===== src/rtl/rowdec_pkg.sv =====
// rtl/rowdec_pkg.sv - shared state encodings, mode values and sizing helper for row_decoder_seq
package rowdec_pkg;

  localparam logic [1:0] ST_IDLE = 2'd0;
  localparam logic [1:0] ST_HOLD = 2'd1;
  localparam logic [1:0] ST_SCAN = 2'd2;
  localparam logic [1:0] ST_DONE = 2'd3;

  localparam logic MODE_DIRECT = 1'b0;
  localparam logic MODE_SCAN   = 1'b1;

  // Bits needed to hold values 0..value-1; handy for non-power-of-two row counts.
  function automatic int rowdec_clog2(input int value);
    int result;
    result = 0;
    while ((1 << result) < value) result++;
    return result;
  endfunction

endpackage


===== src/rtl/row_decoder_seq_onehot_decode.sv =====
// rtl/row_decoder_seq_onehot_decode.sv - combinational ADDR_W-to-NUM_ROWS one-hot decoder with in-range flag
module onehot_decode
  import rowdec_pkg::*;
#(
  parameter int ADDR_W   = 3,
  parameter int NUM_ROWS = 8
) (
  input  logic [ADDR_W-1:0]   addr,
  output logic [NUM_ROWS-1:0] sel,
  output logic                in_range
);

  // One extra bit so NUM_ROWS == 2**ADDR_W is representable.
  localparam logic [ADDR_W:0] ROWS_EXT = (ADDR_W + 1)'(NUM_ROWS);

  assign in_range = {1'b0, addr} < ROWS_EXT;

  for (genvar i = 0; i < NUM_ROWS; i++) begin : g_row
    assign sel[i] = in_range & (addr == ADDR_W'(i));
  end

endmodule


===== src/rtl/row_decoder_seq.sv =====
// rtl/row_decoder_seq.sv - registered row-select decoder with direct and scan modes
// Optional ROWDEC_ONEHOT_CHECK_EN adds a sticky onehot_err output.
module row_decoder_seq
  import rowdec_pkg::*;
#(
  parameter int ADDR_W   = 3,
  parameter int NUM_ROWS = 8
) (
  input  logic                clk,
  input  logic                rst_n,
  input  logic                en,
  input  logic                mode,
  input  logic [ADDR_W-1:0]   address,
  input  logic                addr_valid,
  output logic                addr_ready,
  input  logic                scan_start,
  input  logic                row_ack,
  output logic [NUM_ROWS-1:0] row_select,
  output logic                row_valid,
  output logic [ADDR_W-1:0]   row_index,
  output logic                busy,
  output logic                scan_done,
  output logic                range_err
`ifdef ROWDEC_ONEHOT_CHECK_EN
  ,
  output logic                onehot_err
`endif
);

  localparam logic [ADDR_W-1:0] LAST_IDX = ADDR_W'(NUM_ROWS - 1);

  logic [1:0]          state;
  logic [NUM_ROWS-1:0] dec_sel;
  logic                dec_in_range;
  logic                range_err_q;
  logic                scan_done_q;

  onehot_decode #(
    .ADDR_W   (ADDR_W),
    .NUM_ROWS (NUM_ROWS)
  ) u_decode (
    .addr     (address),
    .sel      (dec_sel),
    .in_range (dec_in_range)
  );

  assign addr_ready = rst_n & en & (mode == MODE_DIRECT) & (state == ST_IDLE);
  assign busy       = (state != ST_IDLE);
  // Pulses are masked while stalled and dropped on the stall edge so they never replay.
  assign range_err  = range_err_q & en;
  assign scan_done  = scan_done_q & en;

  always_ff @(posedge clk) begin
    if (!rst_n) begin
      state       <= ST_IDLE;
      row_select  <= '0;
      row_index   <= '0;
      row_valid   <= 1'b0;
      range_err_q <= 1'b0;
      scan_done_q <= 1'b0;
    end else if (!en) begin
      range_err_q <= 1'b0;
      scan_done_q <= 1'b0;
    end else begin
      range_err_q <= 1'b0;
      scan_done_q <= 1'b0;
      case (state)
        ST_IDLE: begin
          if (mode == MODE_DIRECT) begin
            if (addr_valid) begin
              if (dec_in_range) begin
                row_select <= dec_sel;
                row_index  <= address;
                row_valid  <= 1'b1;
                state      <= ST_HOLD;
              end else begin
                range_err_q <= 1'b1;
              end
            end
          end else if (scan_start) begin
            row_select <= NUM_ROWS'(1);
            row_index  <= '0;
            row_valid  <= 1'b1;
            state      <= ST_SCAN;
          end
        end
        ST_HOLD: begin
          if (row_ack) begin
            row_select <= '0;
            row_index  <= '0;
            row_valid  <= 1'b0;
            state      <= ST_IDLE;
          end
        end
        ST_SCAN: begin
          if (row_ack) begin
            // Last-row test comes first, so the index never overflows.
            if (row_index == LAST_IDX) begin
              row_select  <= '0;
              row_index   <= '0;
              row_valid   <= 1'b0;
              scan_done_q <= 1'b1;
              state       <= ST_DONE;
            end else begin
              row_select <= row_select << 1;
              row_index  <= row_index + ADDR_W'(1);
            end
          end
        end
        ST_DONE: state <= ST_IDLE;
        default: state <= ST_IDLE;
      endcase
    end
  end

`ifdef ROWDEC_ONEHOT_CHECK_EN
  localparam int CNT_W = rowdec_clog2(NUM_ROWS + 1);

  logic [CNT_W-1:0] sel_count;

  always_comb begin
    sel_count = '0;
    for (int i = 0; i < NUM_ROWS; i++) sel_count = sel_count + CNT_W'(row_select[i]);
  end

  always_ff @(posedge clk) begin
    if (!rst_n) begin
      onehot_err <= 1'b0;
    end else if (row_valid ? (sel_count != CNT_W'(1)) : (sel_count != '0)) begin
      onehot_err <= 1'b1;
    end
  end
`endif

endmodule

===== config.mk =====
export PLATFORM = asap7
export DESIGN_NAME = row_decoder_seq
export DESIGN_NICKNAME = d
export VERILOG_FILES = /design/src/rtl/rowdec_pkg.sv /design/src/rtl/row_decoder_seq_onehot_decode.sv /design/src/rtl/row_decoder_seq.sv
export SDC_FILE = /design/constraint.sdc
export NUM_CORES = 1
export LEC_CHECK = 0
export BUFFER_PORTS_ARGS = -buffer_cell BUFx2_ASAP7_75t_R
export CAP_MARGIN = 20
export CORE_MARGIN = 1.5
export CORE_UTILIZATION = 45
export CORNER = TC
export DETAILED_ROUTE_END_ITERATION = 16
export GPL_TIMING_DRIVEN = 0
export HOLD_SLACK_MARGIN = 6.0
export PLACE_DENSITY = 0.72
export SYNTH_ARGS = -nofsm -noshare
export SYNTH_HDL_FRONTEND = slang
export SYNTH_HIERARCHICAL = 1
export SYNTH_MINIMUM_KEEP_SIZE = 0
export SYNTH_SLANG_ARGS = --single-unit

===== constraint.sdc =====
# times in ps, capacitances in fF
create_clock -name clk -period 206 [get_ports clk]
set_input_delay 20.6 -clock clk [delete_from_list [all_inputs] [get_ports clk]]
set_output_delay 20.6 -clock clk [all_outputs]
set_load 0.5 [all_outputs]

==> flow_summary.json, run 1 <==
{
  "drv_slew": 0,
  "synthCells": 113,
  "critPathMostFrequentCell": "OA21x2",
  "grt_util_all_layers_pct": 4.60,
  "crit_required_ps": 248,
  "drc_errors": 0,
  "crit_buf_inv": 2,
  "ys_ff_latch": 16,
  "busiest_layer": "M2",
  "synth-warning-count": 33,
  "arrival_ps": 282,
  "hpwl_um": 212,
  "whs_ps": 9.05,
  "m2_usage_pct": 9.45,
  "ys.flop_type": "DFFHQNx1",
  "fmax_ghz": 4.17,
  "skew_ps": 3.32,
  "relSlewSlack_pct": 88.3,
  "crit_chain": "BUFx6f > OA21x2 > OA21x2 > OAI21x1 > BUFx3 > AO221x1 > OA211x2",
  "violations": "negative setup slack",
  "clock-sinks": 16,
  "core_area_sq_um": 29.7,
  "grt_use_m3_pct": 8.69,
  "tns_ps": -382,
  "p_sw_share_pct": 29.0,
  "clkPwrFrac_pct": 22.6,
  "endpoint_kind": "flop",
  "ant_nets": 0,
  "synth-compound-area-share_pct": 33.5,
  "cts.clk_slew.worst_paths_ps": 30,
  "grt_pass1_wl_um": 463,
  "io_pins": 26,
  "area_growth_pct": 26.7,
  "drv_cap": 0,
  "die_w_um": 8.55,
  "peakVddDrop_v": 0.00702,
  "synth_xor_area_share_pct": 1.16,
  "grt_max_degree": 11,
  "clock_latency_ps": 45,
  "grt_util_m4_pct": 2.38,
  "drive_gt1_share_pct": 56.8,
  "rows": 20,
  "layout_min_cycle_time_ps": 240,
  "cts_tree": "done",
  "startpoint_type": "flop",
  "crit_family": "compound AO/OA/AOI/OAI gates",
  "power_density_nw_per_um2": 13700,
  "hold_class": "primary input to flop",
  "finish.utilization_pct": 59.1,
  "clockBufferDepth": 2,
  "place_congestion": 0.511,
  "fin_nets": 157,
  "drt_pass1_iterations": 3,
  "place_ws_ps": -30.3,
  "synth-adder-area-share_pct": 0,
  "period_share_pct": 116,
  "placed_cells": 178,
  "wl_per_cell_um": 1.51,
  "ys_async_sr_fraction_pct": 0,
  "synth-simple-area-share_pct": 19.0,
  "via_per_inst": 6.10,
  "p_comb_share_pct": 33.1,
  "tightestPinTransition_ps": 37.5,
  "die_area_sq_um": 73.2,
  "place_area_sq_um": 16.9,
  "synth_nets": 123,
  "port_buffers": 25,
  "avgSynthCellArea_sq_um": 0.123,
  "die_y_um": 8.55,
  "synth_cell_types": 25,
  "crit_type": "flop to flop",
  "status": "finished, violations left",
  "p_sw_mw": 0.0700,
  "pwr-share-seq_pct": 44.3,
  "slowest_stage": "DFFHQNx1",
  "setup_violations": 15,
  "p_leak_nw": 16.0,
  "fill_cells": 174,
  "routed_wl_um": 281,
  "ctsHoldBuffers": 0,
  "initial_core_util_pct": 46.7,
  "rsz0062_at_grt": "true",
  "finalPower_mw": 0.241,
  "finalHoldViolCount": 0,
  "num_vias": 1135,
  "synth_area_sq_um": 13.9,
  "max_stage_delay_ps": 58,
  "n_antenna_cell": 0,
  "intPower_mw": 0.171,
  "fin_cells": 186,
  "grt_pass1_vias": 1057,
  "seq_area_frac_synth_pct": 33.6,
  "cp_max_fo": 8,
  "synth_comb_area_leader": "compound AO/OA/AOI/OAI gates",
  "gr-total-overflow": 0,
  "fin_ws_ps": -33.8,
  "numCtsBuffers": 3,
  "cts_root_buf": "BUFx2",
  "first_iter_violations": 49,
  "fin_area_sq_um": 17.6,
  "htree_levels": 1
}
-- path summary, 6_finish.rpt --
path,slack [ps],startpoint,endpoint,depth (start not counted)
hold / removal,9,row_ack,scan_done_q,3
setup / recovery,-34,state[1],row_select[4],7
hold reg to reg,76,row_select[7],row_select[7],2
setup reg to reg,-34,state[1],row_select[4],7
-- state kept, by name, indices dropped and copies added (netlist names) --
name         count
row_valid        1
range_err_q      1
state            2
row_index        3
row_select       8
scan_done_q      1
-- power by group through the flow --
stage / Sequential [mW] / Clock, mW / Combinational [mW]
floorplan: 0.111 / 0 / 0.0563
CTS: 0.107 / 0.0556 / 0.0776
detailed placement: 0.111 / 0 / 0.0762
global route: 0.107 / 0.0581 / 0.0841
finish: 0.107 / 0.0545 / 0.0799
global placement: 0.111 / 0 / 0.0755
-- metal layers --
layer,routed length [um],share of wire (%)
M2,114,41
M3,125,44
M4,26,9.3
M5,14,5.0
M6,0,0
M7,0,0
-- tightest hold or removal path, stage by stage --
cell,delay [ps]
BUFx2,18
AND4x1,17
AND3x1,16
-- cell usage in the layout (no fill, tap or decap) --
| cell type | instances |
|---|---|
| TIEHIx1 | 1 |
| AO221x1 | 8 |
| BUFx2 | 30 |
| AND2x2 | 8 |
| NAND2x2 | 1 |
| AND3x1 | 5 |
| OAI21x1 | 1 |
| AND5x1 | 1 |
| BUFx6f | 3 |
| AO21x1 | 4 |
| AO32x1 | 4 |
| NAND2x1 | 1 |
| OA211x2 | 11 |
| BUFx4f | 1 |
| INVx2 | 5 |
| AND3x2 | 6 |
| NOR2x1 | 2 |
| BUFx3 | 5 |
| OR2x2 | 2 |
| INVx1 | 18 |
| AND4x1 | 1 |
| AO211x2 | 1 |
| DFFHQNx1 | 16 |
| OA21x2 | 8 |
| OA31x2 | 1 |
| OR3x1 | 1 |
| XNOR2x2 | 1 |
-- cell usage after synthesis, types with 2 or more instances --
| cell | n | area share, % |
|---|---|---|
| INVx1 | 19 | 6.0 |
| AND3x1 | 5 | 3.2 |
| AO221x1 | 8 | 8.4 |
| AO32x1 | 4 | 3.4 |
| AND3x2 | 6 | 4.4 |
| OA211x2 | 11 | 9.2 |
| AO21x1 | 4 | 2.5 |
| OR2x2 | 2 | 1.3 |
| AND2x2 | 8 | 5.0 |
| NOR2x1 | 2 | 1.3 |
| INVx2 | 4 | 1.7 |
| OA21x2 | 8 | 5.9 |
| DFFHQNx1 | 16 | 34 |
| BUFx2 | 3 | 1.6 |
| BUFx6f | 3 | 3.2 |
-- cells by family (layout without fill, tap and decap cells) --
group	Yosys count	count (layout)
other	1	1
buffers and inverters	29	62
xor gates and xnor gates	1	1
AOI/OAI and AO/OA	38	38
DFF	16	16
and+or+nand+nor	28	28
-- what timing repair did --
action / 4_1_cts / 5_1_grt
pin swaps: 1 / 5
setup endpoints to repair: 15 / 15
endpoints found under the hold margin: 0 / 0
gates resized for setup: 0 / 1
setup buffers: 1 / 2
gates cloned: 0 / 1
-- cell type report --
class | instances | area (sq um) | area share [%]
inverter | 23 | 1.08 | 6.14
tap | 40 | 1.17 | 6.63
sequential | 16 | 4.67 | 26.5
buffer | 6 | 0.671 | 3.81
multi-input combinational | 67 | 7.45 | 42.4
tie | 1 | 0.0437 | 0.249
timing repair buffer | 29 | 2.17 | 12.4
clock buffer | 4 | 0.335 | 1.91
Power figures use the tool's default switching activity.
==> run 2: changes to the inputs <==
- PLACE_DENSITY: 0.72 -> 0.7
- clock period: 206 -> 250 ps (I/O delays scaled with it)
==> flow_summary.json, run 2 (same netlist as run 1, synthesis figures left out) <==
{
  "status": "complete, no violations",
  "port_buffers": 25,
  "finalHoldViolCount": 0,
  "finish.utilization_pct": 57.5,
  "worstHoldStart": "row_ack",
  "final_common_cell": "BUFx2",
  "fin_nets": 153,
  "min_to": "scan_done_q",
  "finalPower_mw": 0.186,
  "hold_class": "primary input to flop",
  "startpoint_type": "flop",
  "die_area_sq_um": 73.2,
  "die_y_um": 8.55,
  "clock_latency_ps": 43,
  "intPower_mw": 0.131,
  "grt_util_all_layers_pct": 4.51,
  "core_area_sq_um": 29.7,
  "rsz0062_at_grt": "false",
  "layout_min_cycle_time_ps": 243,
  "initial_core_util_pct": 46.7,
  "num_vias": 1133,
  "grt_max_degree": 11,
  "drv_slew": 0,
  "grt_pass1_wl_um": 446,
  "p_leak_nw": 15.2,
  "via_per_inst": 6.26,
  "peakVddDrop_v": 0.00466,
  "skew_ps": 3.47,
  "r2r-end": "row_index[0]",
  "grt_pass1_vias": 1013,
  "worstRegToRegCells": 7,
  "ctsHoldBuffers": 0,
  "endpoint_kind": "flop",
  "crit_required_ps": 291,
  "reg.largest.list": "row_select: 8 flops, row_index: 3 flops, state: 2 flops",
  "clock-sinks": 16,
  "numCtsBuffers": 3,
  "clkPwrFrac_pct": 18.9,
  "fin_ws_ps": 7.38,
  "relSlewSlack_pct": 86.6,
  "clockBufferDepth": 2,
  "fin_area_sq_um": 17.1,
  "period_share_pct": 97.0,
  "fin_cells": 181,
  "wl_per_cell_um": 1.52,
  "drc_errors": 0,
  "routed_wl_um": 276,
  "place_congestion": 0.497,
  "io_pins": 26,
  "crit_type": "flop to flop",
  "cts_tree": "done",
  "pwr-share-seq_pct": 47.5,
  "tightestPinTransition_ps": 42.8,
  "place_area_sq_um": 16.9,
  "rows": 20,
  "ant_nets": 0,
  "cts_root_buf": "BUFx2",
  "fmax_ghz": 4.12,
  "area_growth_pct": 23.1,
  "htree_levels": 1,
  "r2r-start": "state[0]",
  "startpoint": "state[0]",
  "cts.clk_slew.worst_paths_ps": 27,
  "reg2reg_slack_ps": 7,
  "place_ws_ps": 11.7,
  "die_w_um": 8.55,
  "p_comb_share_pct": 33.5,
  "drt_pass1_iterations": 4,
  "postCtsSetupBuffers": 0,
  "drive_gt1_share_pct": 54.6,
  "p_sw_mw": 0.0544,
  "largest_reg_flops": 8,
  "n_antenna_cell": 0,
  "power_density_nw_per_um2": 10900,
  "first_iter_violations": 73,
  "p_sw_share_pct": 29.3,
  "arrival_ps": 284,
  "layout_common_cells": "BUFx2, INVx1, DFFHQNx1, OA211x2",
  "tns_ps": 0,
  "cts_resized": 0,
  "setup_violations": 0,
  "gr-total-overflow": 0,
  "hpwl_um": 215,
  "top_register": "row_select",
  "drv_cap": 0,
  "whs_ps": 17.4,
  "hold_path_depth": 3,
  "cp_max_fo": 10,
  "placed_cells": 178
}
[run 2: how the worst max path moves through the flow]
stage	end	slack (ps)	depth (start not counted)
final	row_index[0]	7	7
after global routing	row_select[6]	1	7
after CTS	row_select[6]	8	7
after detailed placement	row_select[6]	12	7
after global placement	row_select[6]	14	7
after floorplan	row_index[0]	23	7
[run 2: power groups by stage]
stage	registers [mW]	clock network, mW	logic, mW
finish	0.0884	0.0352	0.0623
global route	0.0888	0.0382	0.0658
CTS	0.0884	0.0360	0.0627
detailed placement	0.0918	0	0.0625
global placement	0.0917	0	0.0620
floorplan	0.0915	0	0.0461
[run 2: layout make-up]
cell class	count	area [sq um]
tap	40	1.17
multi-input combinational	67	7.45
inverter	23	1.06
timing repair buffer	25	1.82
fill	166	12.7
buffer	6	0.656
clock buffer	3	0.219
sequential	16	4.67
tie	1	0.0437
[run 2: critical path, stage by stage (launching register included)]
cell and delay [ps]:
DFFHQNx1 56, BUFx6f 26, INVx1 17, AND3x1 32, OAI21x1 18, BUFx6f 25, AO221x1 31, OA211x2 35
[run 2: metal layers]
layer	routed length (um)	vias to the layer above	global-route usage, %
M2	106	581	9.75
M3	128	72	8.33
M4	25	24	2.06
M7	0	-	0
M5	16	0	1.98
M1	-	456	-
M6	0	0	0
==> run 3: changes to the inputs <==
- CTS_BUF_LIST: default -> BUFx4_ASAP7_75t_R BUFx8_ASAP7_75t_R BUFx16f_ASAP7_75t_R
==> flow_summary.json, run 3 (same netlist as run 1, synthesis figures left out) <==
{
  "status": "complete, no violations",
  "grt_max_degree": 11,
  "drt_pass1_iterations": 4,
  "n_antenna_cell": 0,
  "via_per_inst": 6.30,
  "wl_per_cell_um": 1.52,
  "initial_core_util_pct": 46.7,
  "core_area_sq_um": 29.7,
  "die_y_um": 8.55,
  "rsz0062_at_grt": "false",
  "layout_min_cycle_time_ps": 242,
  "routed_wl_um": 275,
  "setup_violations": 0,
  "tightestPinTransition_ps": 43.2,
  "gr-total-overflow": 0,
  "p_leak_nw": 15.3,
  "layout_common_cells": "BUFx2, INVx1, DFFHQNx1, OA211x2",
  "clockBufferDepth": 2,
  "cts_resized": 0,
  "place_congestion": 0.497,
  "cts_tree": "done",
  "arrival_ps": 288,
  "relSlewSlack_pct": 86.5,
  "htree_levels": 1,
  "fin_nets": 153,
  "finalHoldViolCount": 0,
  "fmax_ghz": 4.13,
  "crit_required_ps": 296,
  "io_pins": 26,
  "endpoint_kind": "flop",
  "grt_pass1_vias": 1013,
  "hold_class": "primary input to flop",
  "area_growth_pct": 23.7,
  "reg.largest.list": "row_select: 8 flops, row_index: 3 flops, state: 2 flops",
  "drv_cap": 0,
  "fin_area_sq_um": 17.2,
  "clock-sinks": 16,
  "clock_latency_ps": 50,
  "startpoint_type": "flop",
  "final_common_cell": "BUFx2",
  "grt_pass1_wl_um": 449,
  "startpoint": "state[0]",
  "grt_util_all_layers_pct": 4.58,
  "ctsHoldBuffers": 0,
  "largest_reg_flops": 8,
  "power_density_nw_per_um2": 11400,
  "drv_slew": 0,
  "numCtsBuffers": 3,
  "cts.clk_slew.worst_paths_ps": 19,
  "rows": 20,
  "cp_max_fo": 10,
  "tns_ps": 0,
  "ant_nets": 0,
  "die_w_um": 8.55,
  "period_share_pct": 96.8,
  "place_area_sq_um": 16.9,
  "first_iter_violations": 87,
  "cts_root_buf": "BUFx4",
  "top_register": "row_select",
  "die_area_sq_um": 73.2,
  "hpwl_um": 215,
  "postCtsSetupBuffers": 0,
  "num_vias": 1141,
  "skew_ps": 1.96,
  "crit_type": "flop to flop",
  "peakVddDrop_v": 0.00542,
  "drc_errors": 0,
  "r2r-start": "state[0]",
  "port_buffers": 25,
  "worstHoldStart": "row_ack",
  "drive_gt1_share_pct": 54.6
}
run 3: cell types whose count changed in the layout (fill, tap and decap cells not counted):
cell	delta
BUFx2	-3
BUFx4	+3
run 3: critical path, stage by stage, from the launching register on:
cell and delay (ps):
DFFHQNx1 54, BUFx6f 26, INVx1 17, AND3x1 32, OAI21x1 18, BUFx6f 25, AO221x1 30, OA211x2 35
run 3: layout make-up:
| type | instances | area (sq um) |
|---|---|---|
| fill | 172 | 12.6 |
| multi-input combinational | 67 | 7.45 |
| sequential | 16 | 4.67 |
| timing repair buffer | 25 | 1.82 |
| tap | 40 | 1.17 |
| inverter | 23 | 1.06 |
| buffer | 6 | 0.656 |
| clock buffer | 3 | 0.306 |
| tie | 1 | 0.0437 |
run 3: per-layer routing:
metal | GRT usage (%) | wire length [um]
M2 | 9.79 | 107
M3 | 8.45 | 127
M4 | 2.06 | 22
M5 | 2.14 | 17
M6 | 0 | 0
M7 | 0 | 0
run 3: power by group:
part           total [mW]  internal, mW  switching, mW
sequential         0.0888        0.0860        0.00279
combinational      0.0623        0.0333         0.0290
clock              0.0444        0.0218         0.0226
run 3: per-stage QoR:
stage / total power [mW] / util [%] / hold WS, ps / setup slack [ps] / std cells
2_1_floorplan: 0.138 / - / 42.3 / 23.2 / 113
3_3_place_gp: 0.154 / 56.7 / 67.1 / 13.9 / 178
3_5_place_dp: 0.154 / 56.7 / 66.7 / 11.7 / 178
4_1_cts: 0.197 / 57.7 / 12.2 / 8.70 / 181
5_1_grt: 0.203 / 57.7 / 12.7 / 1.58 / 181
6_report: 0.196 / 57.7 / 12.5 / 7.94 / 181
run 3: final timing paths:
| kind | end | slack [ps] | depth (start not counted) |
|---|---|---|---|
| setup / recovery | row_index[0] | 8 | 7 |
| setup reg to reg | row_index[0] | 8 | 7 |
| hold reg to reg | row_select[7] | 77 | 2 |
| hold / removal | scan_done_q | 13 | 3 |
